$ cat src/rtl/shift_deserializer_if.sv
// Serial input stream and parallel output handshake for the shift deserializer.
interface shift_deserializer_if #(
    parameter int unsigned WIDTH = 4
);
    logic             sin_i;
    logic             sin_valid_i;
    logic             dir_i;
    logic             clear_i;
    logic             out_ready_i;
    logic [WIDTH-1:0] out_o;
    logic             out_valid_o;
    logic             busy_o;
    logic             overrun_o;

    // Receiver side
    modport slave (
        input  sin_i, sin_valid_i, dir_i, clear_i, out_ready_i,
        output out_o, out_valid_o, busy_o, overrun_o
    );

    // Producer/consumer side
    modport master (
        output sin_i, sin_valid_i, dir_i, clear_i, out_ready_i,
        input  out_o, out_valid_o, busy_o, overrun_o
    );
endinterface

$ cat src/rtl/shift_deserializer.sv
// Serial-to-parallel receiver: collects WIDTH bits in either order and
// presents the assembled word on a valid/ready handshake.
module shift_deserializer #(
    parameter int unsigned WIDTH = 4
) (
    input logic               clk,
    input logic               rst_n,
    shift_deserializer_if.slave bus
);
    localparam int unsigned CNT_W = $clog2(WIDTH) + 1;

    typedef enum logic [1:0] {
        IDLE    = 2'd0,
        COLLECT = 2'd1,
        HOLD    = 2'd2
    } state_e;

    state_e             state_q, state_d;
    logic [CNT_W-1:0]   cnt_q, cnt_d;
    logic [WIDTH-1:0]   sr_q, sr_d;
    logic [WIDTH-1:0]   out_q, out_d;
    logic               dir_q, dir_d;
    logic               out_valid_q, out_valid_d;
    logic               busy_q, busy_d;
    logic               overrun_q, overrun_d;

    logic [WIDTH-1:0]   shift_msb_c;
    logic [WIDTH-1:0]   shift_lsb_c;
    logic               last_bit_c;

    // Candidate shift results for both bit orders and end-of-word detect
    always_comb begin
        shift_msb_c = {sr_q[WIDTH-2:0], bus.sin_i};
        shift_lsb_c = {bus.sin_i, sr_q[WIDTH-1:1]};
        last_bit_c  = (cnt_q == CNT_W'(WIDTH - 1));
    end

    // State register
    always_ff @(posedge clk or negedge rst_n) begin
        if (!rst_n) begin
            state_q <= IDLE;
        end else begin
            state_q <= state_d;
        end
    end

    // Next-state logic; clear overrides every transition
    always_comb begin
        state_d = state_q;
        if (bus.clear_i) begin
            state_d = IDLE;
        end else begin
            unique case (state_q)
                IDLE: begin
                    if (bus.sin_valid_i) state_d = COLLECT;
                end
                COLLECT: begin
                    if (bus.sin_valid_i && last_bit_c) state_d = HOLD;
                end
                HOLD: begin
                    if (bus.out_ready_i) state_d = bus.sin_valid_i ? COLLECT : IDLE;
                end
                default: state_d = IDLE;
            endcase
        end
    end

    // Datapath next values; a new word latches DIR from the input, mid-word uses dir_q
    always_comb begin
        cnt_d       = cnt_q;
        sr_d        = sr_q;
        out_d       = out_q;
        dir_d       = dir_q;
        out_valid_d = out_valid_q;
        overrun_d   = overrun_q;
        if (bus.clear_i) begin
            cnt_d       = '0;
            sr_d        = '0;
            out_valid_d = 1'b0;
            overrun_d   = 1'b0;
        end else begin
            unique case (state_q)
                IDLE: begin
                    if (bus.sin_valid_i) begin
                        dir_d = bus.dir_i;
                        sr_d  = bus.dir_i ? shift_lsb_c : shift_msb_c;
                        cnt_d = CNT_W'(1);
                    end
                end
                COLLECT: begin
                    if (bus.sin_valid_i) begin
                        sr_d = dir_q ? shift_lsb_c : shift_msb_c;
                        if (last_bit_c) begin
                            out_d       = sr_d;
                            out_valid_d = 1'b1;
                            cnt_d       = '0;
                        end else begin
                            cnt_d = cnt_q + CNT_W'(1);
                        end
                    end
                end
                HOLD: begin
                    if (bus.out_ready_i) begin
                        out_valid_d = 1'b0;
                        if (bus.sin_valid_i) begin
                            dir_d = bus.dir_i;
                            sr_d  = bus.dir_i ? shift_lsb_c : shift_msb_c;
                            cnt_d = CNT_W'(1);
                        end
                    end else if (bus.sin_valid_i) begin
                        overrun_d = 1'b1;
                    end
                end
                default: ;
            endcase
        end
        busy_d = (state_d == COLLECT);
    end

    // Datapath and output registers
    always_ff @(posedge clk or negedge rst_n) begin
        if (!rst_n) begin
            cnt_q       <= '0;
            sr_q        <= '0;
            out_q       <= '0;
            dir_q       <= 1'b0;
            out_valid_q <= 1'b0;
            busy_q      <= 1'b0;
            overrun_q   <= 1'b0;
        end else begin
            cnt_q       <= cnt_d;
            sr_q        <= sr_d;
            out_q       <= out_d;
            dir_q       <= dir_d;
            out_valid_q <= out_valid_d;
            busy_q      <= busy_d;
            overrun_q   <= overrun_d;
        end
    end

    assign bus.out_o       = out_q;
    assign bus.out_valid_o = out_valid_q;
    assign bus.busy_o      = busy_q;
    assign bus.overrun_o   = overrun_q;

endmodule

$ cat src/flat_wrapper.sv
// flat-port wrapper written by rule: the top's interface ports become plain ports
module shift_deserializer_flat 
#(
    parameter int unsigned WIDTH = 4
)
  (clk, rst_n, bus_sin_i, bus_sin_valid_i, bus_dir_i, bus_clear_i, bus_out_ready_i, bus_out_o, bus_out_valid_o, bus_busy_o, bus_overrun_o);
  shift_deserializer_if #(.WIDTH(WIDTH)) bus_i ();
  input logic clk;
  input logic rst_n;
  input wire logic [$bits(bus_i.sin_i)-1:0] bus_sin_i;
  input wire logic [$bits(bus_i.sin_valid_i)-1:0] bus_sin_valid_i;
  input wire logic [$bits(bus_i.dir_i)-1:0] bus_dir_i;
  input wire logic [$bits(bus_i.clear_i)-1:0] bus_clear_i;
  input wire logic [$bits(bus_i.out_ready_i)-1:0] bus_out_ready_i;
  output wire logic [$bits(bus_i.out_o)-1:0] bus_out_o;
  output wire logic [$bits(bus_i.out_valid_o)-1:0] bus_out_valid_o;
  output wire logic [$bits(bus_i.busy_o)-1:0] bus_busy_o;
  output wire logic [$bits(bus_i.overrun_o)-1:0] bus_overrun_o;
  assign bus_i.sin_i = bus_sin_i;
  assign bus_i.sin_valid_i = bus_sin_valid_i;
  assign bus_i.dir_i = bus_dir_i;
  assign bus_i.clear_i = bus_clear_i;
  assign bus_i.out_ready_i = bus_out_ready_i;
  assign bus_out_o = bus_i.out_o;
  assign bus_out_valid_o = bus_i.out_valid_o;
  assign bus_busy_o = bus_i.busy_o;
  assign bus_overrun_o = bus_i.overrun_o;
  shift_deserializer #(.WIDTH(WIDTH)) u_core (.clk(clk), .rst_n(rst_n), .bus(bus_i));
endmodule
$ cat config.mk
export PLATFORM = asap7
export DESIGN_NAME = shift_deserializer_flat
export DESIGN_NICKNAME = d
export VERILOG_FILES = /design/src/rtl/shift_deserializer_if.sv /design/src/rtl/shift_deserializer.sv /design/src/flat_wrapper.sv
export SDC_FILE = /design/constraint.sdc
export NUM_CORES = 1
export LEC_CHECK = 0
export BUFFER_PORTS_ARGS = -buffer_cell BUFx4_ASAP7_75t_R
export CAP_MARGIN = 25
export CORE_MARGIN = 2.5
export CORE_UTILIZATION = 45
export CORNER = TC
export DETAILED_ROUTE_END_ITERATION = 12
export PLACE_DENSITY = 0.7
export SYNTH_ARGS = -nofsm -noshare
export SYNTH_HDL_FRONTEND = slang
export SYNTH_SLANG_ARGS = --single-unit
$ cat constraint.sdc
# times in ps, capacitances in fF
create_clock -name clk -period 637 [get_ports clk]
set_clock_uncertainty 15 [all_clocks]
set_input_delay 63.7 -clock clk [delete_from_list [all_inputs] [get_ports clk]]
set_output_delay 63.7 -clock clk [all_outputs]
set_load 5 [all_outputs]
$ cat asap7_excerpts/config.mk
# Excerpt of asap7/config.mk
# A value set with ?= is a default, which the design's own settings replace.
export DONT_USE_CELLS          = *x1p*_ASAP7* *xp*_ASAP7*
export DONT_USE_CELLS          += SDF* ICG*
export IO_PLACER_H             ?= M4
export IO_PLACER_V             ?= M5
export PLACE_DENSITY ?= 0.60
export MIN_ROUTING_LAYER       ?= M2
export MIN_CLK_ROUTING_LAYER   ?= M4
export MAX_ROUTING_LAYER       ?= M7
$ cat asap7_excerpts/tech.lef
# Excerpt of asap7/lef/asap7_tech_1x_201209.lef
LAYER M2
  TYPE ROUTING ;
  DIRECTION HORIZONTAL ;
  WIDTH 0.018 ;
  PITCH 0.045 0.036 ;
END M2
LAYER M3
  TYPE ROUTING ;
  DIRECTION VERTICAL ;
  PITCH 0.036 ;
  WIDTH 0.018 ;
END M3
LAYER M4
  TYPE ROUTING ;
  DIRECTION HORIZONTAL ;
  PITCH 0.048 ;
  WIDTH 0.024 ;
END M4
LAYER M5
  TYPE ROUTING ;
  DIRECTION VERTICAL ;
  PITCH 0.048 ;
  WIDTH 0.024 ;
END M5
LAYER M6
  TYPE ROUTING ;
  DIRECTION HORIZONTAL ;
  PITCH 0.064 ;
  WIDTH 0.032 ;
END M6
LAYER M7
  TYPE ROUTING ;
  DIRECTION VERTICAL ;
  PITCH 0.064 ;
  WIDTH 0.032 ;
  TYPE ROUTING ;
  DIRECTION VERTICAL ;
END M7
# Excerpt of asap7/lef/asap7sc7p5t_28_R_1x_220121a.lef
SITE asap7sc7p5t
  CLASS CORE ;
  SIZE 0.054 BY 0.270 ;
END asap7sc7p5t
$ cat asap7_excerpts/setRC.tcl
# Excerpt of asap7/setRC.tcl
# Resistance in kohm and capacitance in fF, per um of wire. Final timing uses extracted values instead.
set_layer_rc -layer M2 -resistance 4.62311E-02 -capacitance 1.84542E-01
set_layer_rc -layer M3 -resistance 3.63251E-02 -capacitance 1.53955E-01
set_layer_rc -layer M4 -resistance 2.03083E-02 -capacitance 1.89434E-01
set_layer_rc -layer M5 -resistance 1.93005E-02 -capacitance 1.71593E-01
set_layer_rc -layer M6 -resistance 1.18619E-02 -capacitance 1.76146E-01
set_layer_rc -layer M7 -resistance 1.25311E-02 -capacitance 1.47030E-01
set_wire_rc -signal -resistance 3.23151E-02 -capacitance 1.73323E-01
set_wire_rc -clock -resistance 5.13971E-02 -capacitance 1.44549E-01
$ cat asap7_excerpts/cells.lib
/* An excerpt, not the whole library; the values are those that the flow read. It holds, for a
   selection of cell families, the type with the most total area after synthesis of run 1. Some
   cells of the worst setup path after synthesis of run 1 are included. Some of that path's arcs
   have their delay table, in full. Further tables are examples, with their first few index points
   only. Units and nominal conditions, the same in each file, are given once. Everything else is
   left out. */
/* asap7/lib/NLDM/asap7sc7p5t_AO_RVT_TT_nldm_211120.lib.gz */
library (asap7sc7p5t_AO_RVT_TT_nldm_211120) {
  delay_model : table_lookup;
  capacitive_load_unit (1,ff);
  leakage_power_unit : "1pW";
  time_unit : "1ps";
  voltage_unit : "1V";
  nom_temperature : 25;
  nom_voltage : 0.7;
  operating_conditions (PVT_0P7V_25C) {
    process : 1;
    temperature : 25;
    voltage : 0.7;
  }
  power_lut_template (power_template_7x7_x1) {
    variable_1 : input_transition_time;
    variable_2 : total_output_net_capacitance;
  }
  cell (AO21x1_ASAP7_75t_R) {
    area : 0.08748;
    leakage_power () {
      value : 121.333;
    }
    pin (Y) {
      direction : output;
      function : "(A1 * A2) + (B)";
      internal_power () {
        related_pin : "B";
        when : "(!A1 * !A2)";
        rise_power (power_template_7x7_x1) {
          index_1 ("5, 10, 20");
          index_2 ("0.72, 1.44");
          values ( \
            "0.101072, 0.105126", \
            "0.096912, 0.100737", \
            "0.092836, 0.0960597" \
          );
        }
      }
    }
    pin (A1) {
      direction : input;
      capacitance : 0.556025;
      rise_capacitance : 0.556025;
      fall_capacitance : 0.547479;
    }
    pin (A2) {
      direction : input;
      capacitance : 0.57002;
      rise_capacitance : 0.57002;
      fall_capacitance : 0.56961;
    }
    pin (B) {
      direction : input;
      capacitance : 0.570737;
      rise_capacitance : 0.56451;
      fall_capacitance : 0.570737;
    }
  }
}
/* asap7/lib/NLDM/asap7sc7p5t_OA_RVT_TT_nldm_211120.lib.gz */
library (asap7sc7p5t_OA_RVT_TT_nldm_211120) {
  cell (OA21x2_ASAP7_75t_R) {
    area : 0.10206;
    leakage_power () {
      value : 177.822;
    }
    pin (Y) {
      direction : output;
      function : "(A1 * B) + (A2 * B)";
    }
    pin (A1) {
      direction : input;
      capacitance : 0.554684;
      rise_capacitance : 0.547145;
      fall_capacitance : 0.554684;
    }
    pin (A2) {
      direction : input;
      capacitance : 0.584891;
      rise_capacitance : 0.583924;
      fall_capacitance : 0.584891;
    }
    pin (B) {
      direction : input;
      capacitance : 0.572654;
      rise_capacitance : 0.572654;
      fall_capacitance : 0.565111;
    }
  }
}
/* asap7/lib/NLDM/asap7sc7p5t_SEQ_RVT_TT_nldm_220123.lib */
library (asap7sc7p5t_SEQ_RVT_TT_nldm_220123) {
  power_lut_template (passive_power_template_7x1) {
    variable_1 : input_transition_time;
  }
  cell (DFFASRHQNx1_ASAP7_75t_R) {
    area : 0.37908;
    leakage_power () {
      value : 288.555;
    }
    pin (QN) {
      direction : output;
      function : "IQN";
    }
    pin (CLK) {
      direction : input;
      capacitance : 0.462899;
      rise_capacitance : 0.462899;
      fall_capacitance : 0.461096;
      internal_power () {
        when : "(!D * !RESETN * !SETN * !QN)";
        rise_power (passive_power_template_7x1) {
          index_1 ("5, 10, 20");
          values ( \
            "0.267014, 0.264108, 0.259228" \
          );
        }
      }
    }
    pin (D) {
      direction : input;
      capacitance : 0.561679;
      rise_capacitance : 0.561679;
      fall_capacitance : 0.558755;
    }
    pin (RESETN) {
      direction : input;
      capacitance : 0.73979;
      rise_capacitance : 0.73979;
      fall_capacitance : 0.737324;
    }
    pin (SETN) {
      direction : input;
      capacitance : 1.07945;
      rise_capacitance : 1.07724;
      fall_capacitance : 1.07945;
    }
    ff (IQN,IQNN) {
      clear : "!SETN";
      clocked_on : "CLK";
      next_state : "!D";
      preset : "!RESETN";
    }
  }
}
/* asap7/lib/NLDM/asap7sc7p5t_SIMPLE_RVT_TT_nldm_211120.lib.gz */
library (asap7sc7p5t_SIMPLE_RVT_TT_nldm_211120) {
  lu_table_template (delay_template_7x7_x1) {
    variable_1 : input_net_transition;
    variable_2 : total_output_net_capacitance;
  }
  cell (AND2x2_ASAP7_75t_R) {
    area : 0.08748;
    leakage_power () {
      value : 149.786;
    }
    pin (Y) {
      direction : output;
      function : "(A * B)";
    }
    pin (A) {
      direction : input;
      capacitance : 0.483326;
      rise_capacitance : 0.483326;
      fall_capacitance : 0.470103;
    }
    pin (B) {
      direction : input;
      capacitance : 0.526322;
      rise_capacitance : 0.526025;
      fall_capacitance : 0.526322;
    }
  }
  cell (AND2x4_ASAP7_75t_R) {
    area : 0.1458;
    pin (Y) {
      direction : output;
      function : "(A * B)";
      timing () {
        related_pin : "A";
        timing_sense : positive_unate;
        timing_type : combinational;
        cell_fall (delay_template_7x7_x1) {
          index_1 ("5, 10, 20, 40, 80, 160, 320");
          index_2 ("2.88, 5.76, 11.52, 23.04, 46.08, 92.16, 184.32");
          values ( \
            "19.2919, 22.3736, 27.6542, 37.3684, 56.2823, 93.8755, 168.938", \
            "21.0385, 24.1266, 29.4089, 39.1253, 58.0468, 95.6436, 170.705", \
            "24.7494, 27.8549, 33.1097, 42.8362, 61.7515, 99.3478, 174.413", \
            "31.4456, 34.5488, 39.899, 49.642, 68.5522, 106.17, 181.228", \
            "40.9609, 44.3947, 49.9435, 59.8441, 78.7816, 116.308, 191.364", \
            "54.641, 58.378, 64.2611, 74.2872, 93.2623, 130.94, 205.854", \
            "73.4681, 77.7705, 84.2527, 94.7185, 113.777, 151.309, 226.454" \
          );
        }
      }
    }
    pin (A) {
      direction : input;
      capacitance : 1.02282;
      rise_capacitance : 1.02282;
      fall_capacitance : 1.00014;
    }
    pin (B) {
      direction : input;
      capacitance : 0.986417;
      rise_capacitance : 0.98545;
      fall_capacitance : 0.986417;
    }
  }
  cell (NAND2x1_ASAP7_75t_R) {
    area : 0.08748;
    leakage_power () {
      value : 91.2355;
    }
    pin (Y) {
      direction : output;
      function : "(!A) + (!B)";
    }
    pin (A) {
      direction : input;
      capacitance : 0.990183;
      rise_capacitance : 0.990183;
      fall_capacitance : 0.953971;
    }
    pin (B) {
      direction : input;
      capacitance : 0.990331;
      rise_capacitance : 0.988843;
      fall_capacitance : 0.990331;
    }
  }
  cell (OR3x1_ASAP7_75t_R) {
    area : 0.08748;
    pin (Y) {
      direction : output;
      function : "(A) + (B) + (C)";
      timing () {
        related_pin : "A";
        timing_sense : positive_unate;
        timing_type : combinational;
        cell_fall (delay_template_7x7_x1) {
          index_1 ("5, 10, 20, 40, 80, 160, 320");
          index_2 ("0.72, 1.44, 2.88, 5.76, 11.52, 23.04, 46.08");
          values ( \
            "25.7458, 29.3404, 35.2803, 45.5561, 64.7056, 102.143, 176.808", \
            "26.7856, 30.3813, 36.3023, 46.604, 65.7187, 103.179, 177.828", \
            "29.6559, 33.2429, 39.1567, 49.4658, 68.614, 106.062, 180.722", \
            "35.1281, 38.7962, 44.7739, 55.0552, 74.2353, 111.694, 186.353", \
            "43.2963, 47.0516, 53.1983, 63.8639, 83.2008, 120.714, 195.362", \
            "55.0486, 59.0514, 65.3853, 75.8466, 95.5756, 133.269, 208.129", \
            "72.1277, 76.5694, 83.3569, 94.335, 113.851, 151.605, 226.904" \
          );
        }
      }
    }
    pin (A) {
      direction : input;
      capacitance : 0.591509;
      rise_capacitance : 0.591509;
      fall_capacitance : 0.589412;
    }
    pin (B) {
      direction : input;
      capacitance : 0.553062;
      rise_capacitance : 0.541743;
      fall_capacitance : 0.553062;
    }
    pin (C) {
      direction : input;
      capacitance : 0.553348;
      rise_capacitance : 0.540973;
      fall_capacitance : 0.553348;
    }
  }
}
[Word level (Yosys, flattened, before mapping)]
Cells that the tools add are included.
Word-level totals
  bits in registers: 17
  input bits: 7
  output and inout bits: 7
Operators by class
  add/sub/neg operators: 1
  eq/ne operators: 9
  multiplexer cells: 31
  bitwise logic cells: 1
  reduce and logical (&&, ||, !) cells: 12
Operators with widths (count)
  $mux 4: 6
  $mux 3: 5
  $pmux 4 s3: 1
  $mux 1: 11
  $pmux 3 s3: 1
  $reduce_and 3->1: 3
  $mux 2: 4
  $reduce_and 4->1: 2
  $ne 3x3->1 const B: 2
  $pmux 2 s3: 1
  $reduce_bool 2->1: 3
  $eq 2x1->1 const B: 2
  $ne 2x2->1 const B: 2
  $pmux 1 s2: 2
  $reduce_bool 4->1: 1
  $add 3x1->3 const B: 1
  $eq 3x2->1 const B: 1
  $ne 3x2->1 const B: 1
  $reduce_bool 3->1: 1
  $eq 2x2->1 const B: 1
  $logic_not 2->1: 1
  $logic_and 1x1->1: 1
  $not 1->1: 1

[Logic depth before layout (Yosys ltp)]
Gate-level depths: netlist of run 1.
  depth in word-level cells: 6
  mapped depth: 6
  depth with buffers taken out: 4

[Least setup slack after synthesis of run 1]
No wires, ideal clock.
  kind: register -> register
  start: register u_core.cnt_q[0]
  end: register u_core.out_q[3], in the netlist u_core.bus.out_o[3]
  setup time: 7.7 ps
  arrival time: 225.9 ps
  required time: 614.3 ps
  slack: 388.5 ps
  stages on the path, launching flop included: 5
  path through: DFFASRHQNx1 OR2x6 OR5x2 OR3x1 AND2x4
On the way
  longest elaborated chain between the ends: 2
Ends and longest elaborated chain
  start: declaration: line shift_deserializer.sv:19  | logic [CNT_W-1:0] cnt_q, cnt_d;
  start signal: assignment: line shift_deserializer.sv:131  | cnt_q <= cnt_d;
  $eq 3x2->1: line shift_deserializer.sv:35  | last_bit_c = (cnt_q == CNT_W'(WIDTH - 1));
  $reduce_and 4->1 (no line)
  end signal: assignment: line shift_deserializer.sv:133  | out_q <= out_d;
  end: declaration: line shift_deserializer.sv:21  | logic [WIDTH-1:0] out_q, out_d;
Every way passes these cells.
A chain may end at the register's enable or synchronous reset.

[Worst setup path after layout of run 1]
  start: register u_core.busy_q, in the netlist u_core.bus.busy_o
  end: output bus_busy_o
RTL lines
  start: declaration: line shift_deserializer.sv:24  | logic busy_q, busy_d;
  start signal: assignment: line shift_deserializer.sv:136  | busy_q <= busy_d;
  end: declaration: line flat_wrapper.sv:17  | output wire logic [$bits(bus_i.busy_o)-1:0] bus_busy_o;
No word-level cell between the ends.

[The excerpt's cells in the synthesized netlist of run 1]
Instances and area
  DFFASRHQNx1: count 16, area of all instances 6.065 um2
  AO21x1: count 11, area of all instances 0.962 um2
  OA21x2: count 9, area of all instances 0.919 um2
  NAND2x1: count 9, area of all instances 0.787 um2
  AND2x2: count 8, area of all instances 0.700 um2
  OR3x1: count 2, area of all instances 0.175 um2
  AND2x4: count 1, area of all instances 0.146 um2
  other types (18): count 53, area of all instances 4.928 um2
  total: count 109, area of all instances 14.682 um2

[Slew, load and delay along the worst setup path after synthesis of run 1]
No wires, ideal clock.
Launch
  kind: register -> register
  clock arrival at the launching flip-flop: 0.0 ps
Arcs
  DFFASRHQNx1: arc CLK -> QN, edges rise -> fall, slew at the input 0.0 ps, fanout 5, output load 3.61 fF, arc delay 68.9 ps, arrival at the output 68.9 ps
  OR2x6: arc A -> Y, edges fall -> fall, slew at the input 42.8 ps, fanout 4, output load 3.17 fF, arc delay 37.2 ps, arrival at the output 106.1 ps
  OR5x2: arc D -> Y, edges fall -> fall, slew at the input 12.3 ps, fanout 6, output load 4.26 fF, arc delay 65.7 ps, arrival at the output 171.8 ps
  OR3x1: arc A -> Y, edges fall -> fall, slew at the input 30.7 ps, fanout 1, output load 1.00 fF, arc delay 34.0 ps, arrival at the output 205.7 ps
  AND2x4: arc A -> Y, edges fall -> fall, slew at the input 14.2 ps, fanout 1, output load 0.56 fF, arc delay 20.1 ps, arrival at the output 225.9 ps
At the end point
  arrival time: 225.9 ps
  required time: 614.3 ps
  slack: 388.5 ps

==> results.yml, run 1 <==
synth:
  synthesis.area_um2: 14.7
  ys_types: 25
  yosys_warnings: 1
  syn_inst: 109
  ys_seq_area_frac: 0.413
  yosys_register_bits: 16
  avgSynthCellArea_um2: 0.135
grt:
  overflow: 0
  track_usage: 0.0309
  grt_pass1_wl_um: 453
  grt_pass1_vias: 956
  grt_max_degree: 17
timing:
  maxSlewHeadroom: 0.770
  tightest_slew_ps: 73.5
  min_period_ps: 275
  hold_viol: 0
  fin_crit_sh: 0.432
  finalSetupTns_ps: 0
  setup_violations: 0
  slew_viol_final: 0
  rsz0062_at_grt: "false"
  whs_ps: 1.33
  fmax_mhz: 3630
floorplan:
  die_area_um2: 115
  row_count: 20
  start_util: 0.480
  coreArea_um2: 30.6
  fp.dieH_um: 10.7
  num_io_pins: 14
  die-width_um: 10.7
cts:
  clkLatencyLatePin_ps: 45
  clk_pin_slew_worst_paths_ps: 31
  clockRootBuffer: "BUFx2"
  cts_buffers: 3
  postCtsSetupBuffers: 0
  clock-sinks: 16
  post_cts_resized: 0
  cts_tree: "done"
  cts_max_path_buffers: 2
  cts_hold_buffers: 0
  htreeDepth: 1
drt:
  route.detailed.vias_per_inst: 5.86
  routedWlPerCell_um: 1.59
  dr.pass1.iters: 2
  first_iter_violations: 4
  num_vias: 1026
  ant_nets: 0
  drc: 0
  wl_um: 278
layout:
  fin_area_um2: 17.6
  syn_to_final_growth_pct: 20.0
  final_cells: 175
  fillers: 186
  num-nets-final: 143
  final_cell_mix: "INVx1, DFFASRHQNx1, TIEHIx1, BUFx4, AO21x1"
  antenna_cells: 0
  drive_gt1_frac: 0.319
critical_path:
  r2r-start: "u_core.cnt_q[0]"
  cp_top_family: "flip-flops"
  cp-end-kind: "primary output"
  slowest_delay_ps: 91
  regToRegSetupSlack_ps: 370
  cp.depth: 2
  setup.worst_path.class: "register to primary output"
  startpoint_type: "register"
  cp_max_fo: 7
  worstPathBufferInverterCount: 2
  critPathArrivalTime_ps: 197
  worstReg2RegEnd: "u_core.bus.out_o[3]"
  crit_slowest_cell: "DFFASRHQNx1"
  crit_start: "u_core.bus.busy_o"
  reg2reg_depth: 4
  path_cells: "INVx3 > BUFx4"
  required_ps: 558
place:
  dp_cells: 171
  port_buffers: 13
  placed_area_um2: 17.2
  hpwl_um: 229
  place_congestion: 0.466
status:
  status: "finished, final reports clean"
power_and_ir_drop:
  ir_worst_vdd_mv: 2.00
  finalPower_uw: 66.3
  powerDensity_nw_per_um2: 3760
  leakagePower_nw: 12.7
hold_path:
  hold_path.class: "input pin to async pin"
flow_run:
  drv_cap: 0
## logic make-up after synthesis
kind of cell           share of synthesized area
other                                    0.00298
AND/OR/NAND/NOR                            0.239
buffers and inverters                     0.0943
AO/OA/AOI/OAI                              0.250
flip-flops                                 0.413
## synth_stat cells
| library cell | number | area (um^2) |
|---|---|---|
| DFFASRHQNx1 | 16 | 6.07 |
| INVx1 | 16 | 0.700 |
| AO21x1 | 11 | 0.962 |
| NAND2x1 | 9 | 0.787 |
| OA21x2 | 9 | 0.919 |
| AND2x2 | 8 | 0.700 |
| AND3x1 | 5 | 0.437 |
| AOI21x1 | 5 | 0.583 |
| NOR2x1 | 5 | 0.437 |
| AO221x1 | 3 | 0.437 |
| AND4x1 | 2 | 0.204 |
| BUFx2 | 2 | 0.146 |
| BUFx3 | 2 | 0.175 |
| BUFx6f | 2 | 0.292 |
| OA31x2 | 2 | 0.437 |
| OR2x2 | 2 | 0.175 |
| OR3x1 | 2 | 0.175 |
| AND2x4 | 1 | 0.146 |
| AO22x1 | 1 | 0.131 |
| AOI221x1 | 1 | 0.204 |
| INVx3 | 1 | 0.0729 |
| NAND2x2 | 1 | 0.146 |
| OR2x6 | 1 | 0.175 |
| OR5x2 | 1 | 0.131 |
| TIEHIx1 | 1 | 0.0437 |
## per-stage QoR
stage	setup slack, ps	utilization
after floorplan	388	-
after global placement	378	0.562
after detailed placement	373	0.562
after CTS	361	0.575
after global routing	355	0.575
final	362	0.575
## power breakdown
part           total, mW  internal [mW]  switching [mW]
registers         0.0264         0.0233         0.00314
clock network     0.0199         0.0101         0.00978
logic             0.0200        0.00984          0.0101
total             0.0663         0.0432          0.0230
## registers in the layout (all words and copies together), names as in the netlist
register and cells:
u_core.bus.busy_o 1, u_core.bus.out_o 4, u_core.bus.out_valid_o 1, u_core.bus.overrun_o 1, u_core.cnt_q 3, u_core.dir_q 1
u_core.sr_q 4, u_core.state_q 1
## cell type report
class	instances	area [um^2]	area share
timing repair buffer	13	1.33	0.0753
clock buffer	4	0.394	0.0224
multi-input combinational	69	7.19	0.408
tie	16	0.700	0.0397
sequential	16	6.07	0.344
tap	40	1.17	0.0662
inverter	17	0.773	0.0439
## layer usage
layer	share of wire	routed length, um	vias to the layer above	global-route usage
M4	0.083	23	14	0.0136
M3	0.51	142	58	0.0634
M6	0	0	0	0
M5	0.032	9	0	0.0115
M1	-	-	395	-
M7	0	0	-	0
M2	0.37	103	559	0.0613
## worst max-delay path by stage
stage | end | slack [ps]
2_1_floorplan | u_core.bus.out_o[3] | 388
3_3_place_gp | u_core.sr_q[1] | 378
5_1_grt | bus_busy_o | 355
6_report | bus_busy_o | 362
4_1_cts | bus_busy_o | 361
3_5_place_dp | u_core.sr_q[1] | 373
No activity file was read; power rests on OpenSTA's default activity.
==> run 2, diff against run 1 <==
--- a/config.mk
+++ b/config.mk
@@ -11,7 +11,7 @@
 export CORE_UTILIZATION = 45
 export CORNER = TC
 export DETAILED_ROUTE_END_ITERATION = 12
-export PLACE_DENSITY = 0.7
+export PLACE_DENSITY = 0.72
 export SYNTH_ARGS = -nofsm -noshare
 export SYNTH_HDL_FRONTEND = slang
 export SYNTH_SLANG_ARGS = --single-unit
==> constraint.sdc (replaced) <==
# times in ps, capacitances in fF
create_clock -name clk -period 220 [get_ports clk]
set_clock_uncertainty 15 [all_clocks]
set_input_delay 22 -clock clk [delete_from_list [all_inputs] [get_ports clk]]
set_output_delay 22 -clock clk [all_outputs]
set_load 5 [all_outputs]
==> results.yml, run 2 (synthesis results as in run 1) <==
status:
  status: "complete, but fails checks"
  violations: "negative setup slack"
layout:
  fillers: 171
  antenna_cells: 0
  num-nets-final: 172
  final_common_cell: "BUFx3"
  final_cell_mix: "BUFx3, INVx1, DFFASRHQNx1, TIEHIx1, BUFx4"
  drive_gt1_frac: 0.451
  syn_to_final_growth_pct: 41.0
floorplan:
  die-width_um: 10.7
  row_count: 20
  start_util: 0.480
  fp.dieH_um: 10.7
  coreArea_um2: 30.6
  num_io_pins: 14
  die_area_um2: 115
timing:
  hold_viol: 0
  finalSetupTns_ps: -58.9
  setup_violations: 9
  whs_ps: 0.986
  tightest_slew_ps: 70.6
  slew_viol_final: 0
  final_critical_path_setup_slack_ps: -12.7
  fmax_mhz: 4300
  fin_crit_sh: 1.06
  min_period_ps: 233
  rsz0062_at_grt: "true"
  maxSlewHeadroom: 0.780
place:
  place_congestion: 0.470
  hpwl_um: 255
  port_buffers: 13
  dp_worst_setup_slack_ps: -11.5
cts:
  cts_max_path_buffers: 2
  htreeDepth: 1
  clkLatencyLatePin_ps: 44
  clockRootBuffer: "BUFx2"
  cts_tree: "done"
  clock-sinks: 16
  cts_buffers: 3
  clk_pin_slew_worst_paths_ps: 29
drt:
  num_vias: 1148
  wl_um: 311
  ant_nets: 0
  drc: 0
  dr.pass1.iters: 2
  route.detailed.vias_per_inst: 5.63
  routedWlPerCell_um: 1.52
  first_iter_violations: 39
flow_run:
  drv_cap: 0
hold_path:
  hold_path.class: "input pin to async pin"
critical_path:
  setup.worst_path.class: "register to register"
  slowest_delay_ps: 63
  required_ps: 233
  critPathArrivalTime_ps: 246
  crit_slowest_cell: "DFFASRHQNx1"
  startpoint_type: "register"
  cp-end-kind: "register"
  cp_max_fo: 7
  path_cells: "BUFx6f > AO21x2 > AOI21x1 > BUFx3 > NAND2x1 > OA31x2"
grt:
  grt_pass1_wl_um: 519
  grt_pass1_vias: 1171
  overflow: 0
  grt_max_degree: 17
  track_usage: 0.0352
power_and_ir_drop:
  finalPower_uw: 213
  ir_worst_vdd_mv: 5.91
  powerDensity_nw_per_um2: 10300
  leakagePower_nw: 17.8
run 2: path summary, 6_finish.rpt:
path	startpoint	to	slack [ps]	cells past startpoint
max	u_core.bus.busy_o	u_core.sr_q[0]	-13	6
min in group clk	bus_clear_i	u_core.state_q[1]	9	4
min	rst_n	u_core.sr_q[2]	1	3
max in group asynchronous	rst_n	u_core.bus.out_o[1]	167	3
min reg2reg	u_core.bus.out_o[2]	u_core.bus.out_o[2]	54	2
max reg2reg	u_core.bus.busy_o	u_core.sr_q[0]	-13	6
run 2: per-stage QoR:
step | cell area [um^2] | utilization | cells
after floorplan | 15.4 | - | 124
after global placement | 19.2 | 0.627 | 192
after detailed placement | 19.2 | 0.627 | 192
after CTS | 20.1 | 0.656 | 201
after global routing | 20.7 | 0.676 | 204
final | 20.7 | 0.676 | 204
run 2: critical path: cells and delay by family, from the launching register on:
| family | cells | cell delay, ps |
|---|---|---|
| compound gates | 3 | 77 |
| buf+inv | 2 | 51 |
| flops | 1 | 63 |
| simple gates | 1 | 9 |
run 2: timing repair:
item                                    in CTS  in global routing
endpoints found under the setup margin      11                 11
setup buffers                                1                  3
hold buffers                                 4                  0
gates resized for setup                      5                  5
hold endpoints to repair                    21                  0
pin swaps                                    3                  3
run 2: power breakdown:
| part | switching [mW] | internal [mW] |
|---|---|---|
| clock network | 0.0276 | 0.0292 |
| logic | 0.0389 | 0.0454 |
| registers | 0.00457 | 0.0674 |
| total | 0.0711 | 0.142 |
run 2: area by class of cell:
cell class	instances	area [um^2]	share of cell area
clock buffer	4	0.394	0.0190
inverter	17	0.802	0.0387
multi-input combinational	69	7.38	0.356
sequential	16	6.07	0.293
tap	40	1.17	0.0563
tie	16	0.700	0.0338
timing repair buffer	42	4.20	0.203
run 2: per-layer routing:
layer,track usage,vias to the layer above,routed length [um],share of wire
M7,0,-,0,0
M6,0,0,0,0
M5,0.0152,0,16,0.051
M4,0.0146,15,23,0.074
M3,0.0752,51,167,0.54
M2,0.0652,629,104,0.33
M1,-,453,-,-
==> run 3, diff against run 2 <==
--- a/config.mk
+++ b/config.mk
@@ -8,10 +8,10 @@
 export BUFFER_PORTS_ARGS = -buffer_cell BUFx4_ASAP7_75t_R
 export CAP_MARGIN = 25
 export CORE_MARGIN = 2.5
-export CORE_UTILIZATION = 45
+export CORE_UTILIZATION = 51
 export CORNER = TC
 export DETAILED_ROUTE_END_ITERATION = 12
-export PLACE_DENSITY = 0.72
+export PLACE_DENSITY = 0.8
 export SYNTH_ARGS = -nofsm -noshare
 export SYNTH_HDL_FRONTEND = slang
 export SYNTH_SLANG_ARGS = --single-unit
==> results.yml, run 3 (synthesis results as in run 1) <==
status:
  status: "complete, but fails checks"
  violations: "negative setup slack"
floorplan:
  start_util: 0.541
  die-width_um: 10.4
  coreArea_um2: 27.1
  num_io_pins: 14
  fp.dieH_um: 10.4
  die_area_um2: 107
  row_count: 19
layout:
  fin_area_um2: 20.3
  final_cells: 200
  final_cell_mix: "BUFx3, INVx1, DFFASRHQNx1, TIEHIx1, BUFx4"
  syn_to_final_growth_pct: 38.0
  antenna_cells: 0
  final_common_cell: "BUFx3"
  drive_gt1_frac: 0.438
  num-nets-final: 170
power_and_ir_drop:
  ir_worst_vdd_mv: 6.23
  power_frac_seq: 0.356
  leakagePower_nw: 17.2
  netSwitchingFraction: 0.338
  powerDensity_nw_per_um2: 10300
  combPwrFrac: 0.373
  p_int_uw: 138
  p_clk_frac: 0.272
  switching_power_uw: 70.7
critical_path:
  cp_max_fo: 7
  slowest_delay_ps: 64
  required_ps: 232
  worstPathBufferInverterCount: 2
  critPathArrivalTime_ps: 250
  cp-end-kind: "register"
  crit_slowest_cell: "DFFASRHQNx1"
  setup.worst_path.class: "register to register"
  path_cells: "BUFx6f > AO21x1 > AOI21x1 > BUFx3 > NAND2x1 > OA31x2"
  cp_top_family: "compound AO/OA/AOI/OAI gates"
  startpoint_type: "register"
place:
  placed_area_um2: 19.0
  port_buffers: 13
  dp_cells: 188
  place_congestion: 0.479
  hpwl_um: 244
timing:
  min_period_ps: 238
  fin_crit_sh: 1.08
  slew_viol_final: 0
  maxSlewHeadroom: 0.774
  final_critical_path_setup_slack_ps: -17.9
  hold_viol: 0
  tightest_slew_ps: 72.2
  whs_ps: 1.52
  finalSetupTns_ps: -96.8
  rsz0062_at_grt: "true"
  fmax_mhz: 4200
  setup_violations: 10
cts:
  clock-sinks: 16
  cts_max_path_buffers: 2
  clockRootBuffer: "BUFx2"
  cts_buffers: 3
  clk_pin_slew_worst_paths_ps: 30
  htreeDepth: 1
  clkLatencyLatePin_ps: 45
  cts_tree: "done"
grt:
  grt_max_degree: 17
  overflow: 0
  track_usage: 0.0378
  grt_pass1_vias: 1145
  grt_pass1_wl_um: 534
drt:
  dr.pass1.iters: 2
  drc: 0
  m2Wirelength_um: 107
  m4_length_um: 21
  ant_nets: 0
  route.detailed.vias_per_inst: 5.84
  wl_m3_um: 180
  wl_um: 326
  first_iter_violations: 57
  num_vias: 1167
  routedWlPerCell_um: 1.63
hold_path:
  hold_path.class: "input pin to async pin"
flow_run:
  drv_cap: 0
run 3: path summary, 6_finish.rpt:
kind,to,cells after the start,slack [ps],from
min in group clk,u_core.dir_q,3,11,bus_dir_i
max in group asynchronous,u_core.cnt_q[2],3,166,rst_n
worst min register to register,u_core.bus.out_o[1],2,54,u_core.bus.out_o[1]
worst max register to register,u_core.sr_q[0],6,-18,u_core.bus.busy_o
worst min-delay path,u_core.sr_q[1],3,2,rst_n
worst max-delay path,u_core.sr_q[0],6,-18,u_core.bus.busy_o
run 3: per-stage QoR:
| step | utilization | setup WS, ps | power, mW |
|---|---|---|---|
| finish | 0.747 | -17.9 | 0.209 |
| global placement | 0.699 | -12.8 | 0.146 |
| CTS | 0.738 | -14.1 | 0.208 |
| global route | 0.747 | -25.3 | 0.217 |
| floorplan | - | -22.1 | 0.128 |
| detailed placement | 0.699 | -14.7 | 0.148 |
run 3: layout make-up:
type	instances	area, um^2
timing repair buffer	40	3.94
inverter	17	0.802
multi-input combinational	69	7.26
tap	38	1.11
sequential	16	6.07
fill	133	6.88
clock buffer	4	0.394
tie	16	0.700
run 3: worst register-to-register path, stage by stage (launching register included):
cell         delay, ps
DFFASRHQNx1         64
BUFx6f              24
AO21x1              26
AOI21x1             26
BUFx3               29
NAND2x1              9
OA31x2              28
run 3: per-layer routing:
| metal | vias to the layer above | part of all wire | global-route usage |
|---|---|---|---|
| M5 | 0 | 0.052 | 0.0152 |
| M7 | - | 0 | 0 |
| M4 | 15 | 0.064 | 0.0140 |
| M1 | 449 | - | - |
| M2 | 649 | 0.33 | 0.0716 |
| M6 | 0 | 0 | 0 |
| M3 | 54 | 0.55 | 0.0818 |
run 3: power by group through the flow:
stage	logic, mW	clock network [mW]	registers, mW
final	0.0780	0.0568	0.0744
after global routing	0.0809	0.0614	0.0749
after CTS	0.0751	0.0583	0.0745
after detailed placement	0.0711	0	0.0764
after global placement	0.0701	0	0.0761
after floorplan	0.0542	0	0.0738
run 3: repair_timing:
action                                  CTS  global route
endpoints found under the setup margin   11            11
hold buffers                              4             0
resized for setup                         5             2
setup buffers                             3             1
pin swaps                                 4             1
endpoints found under the hold margin    20             0
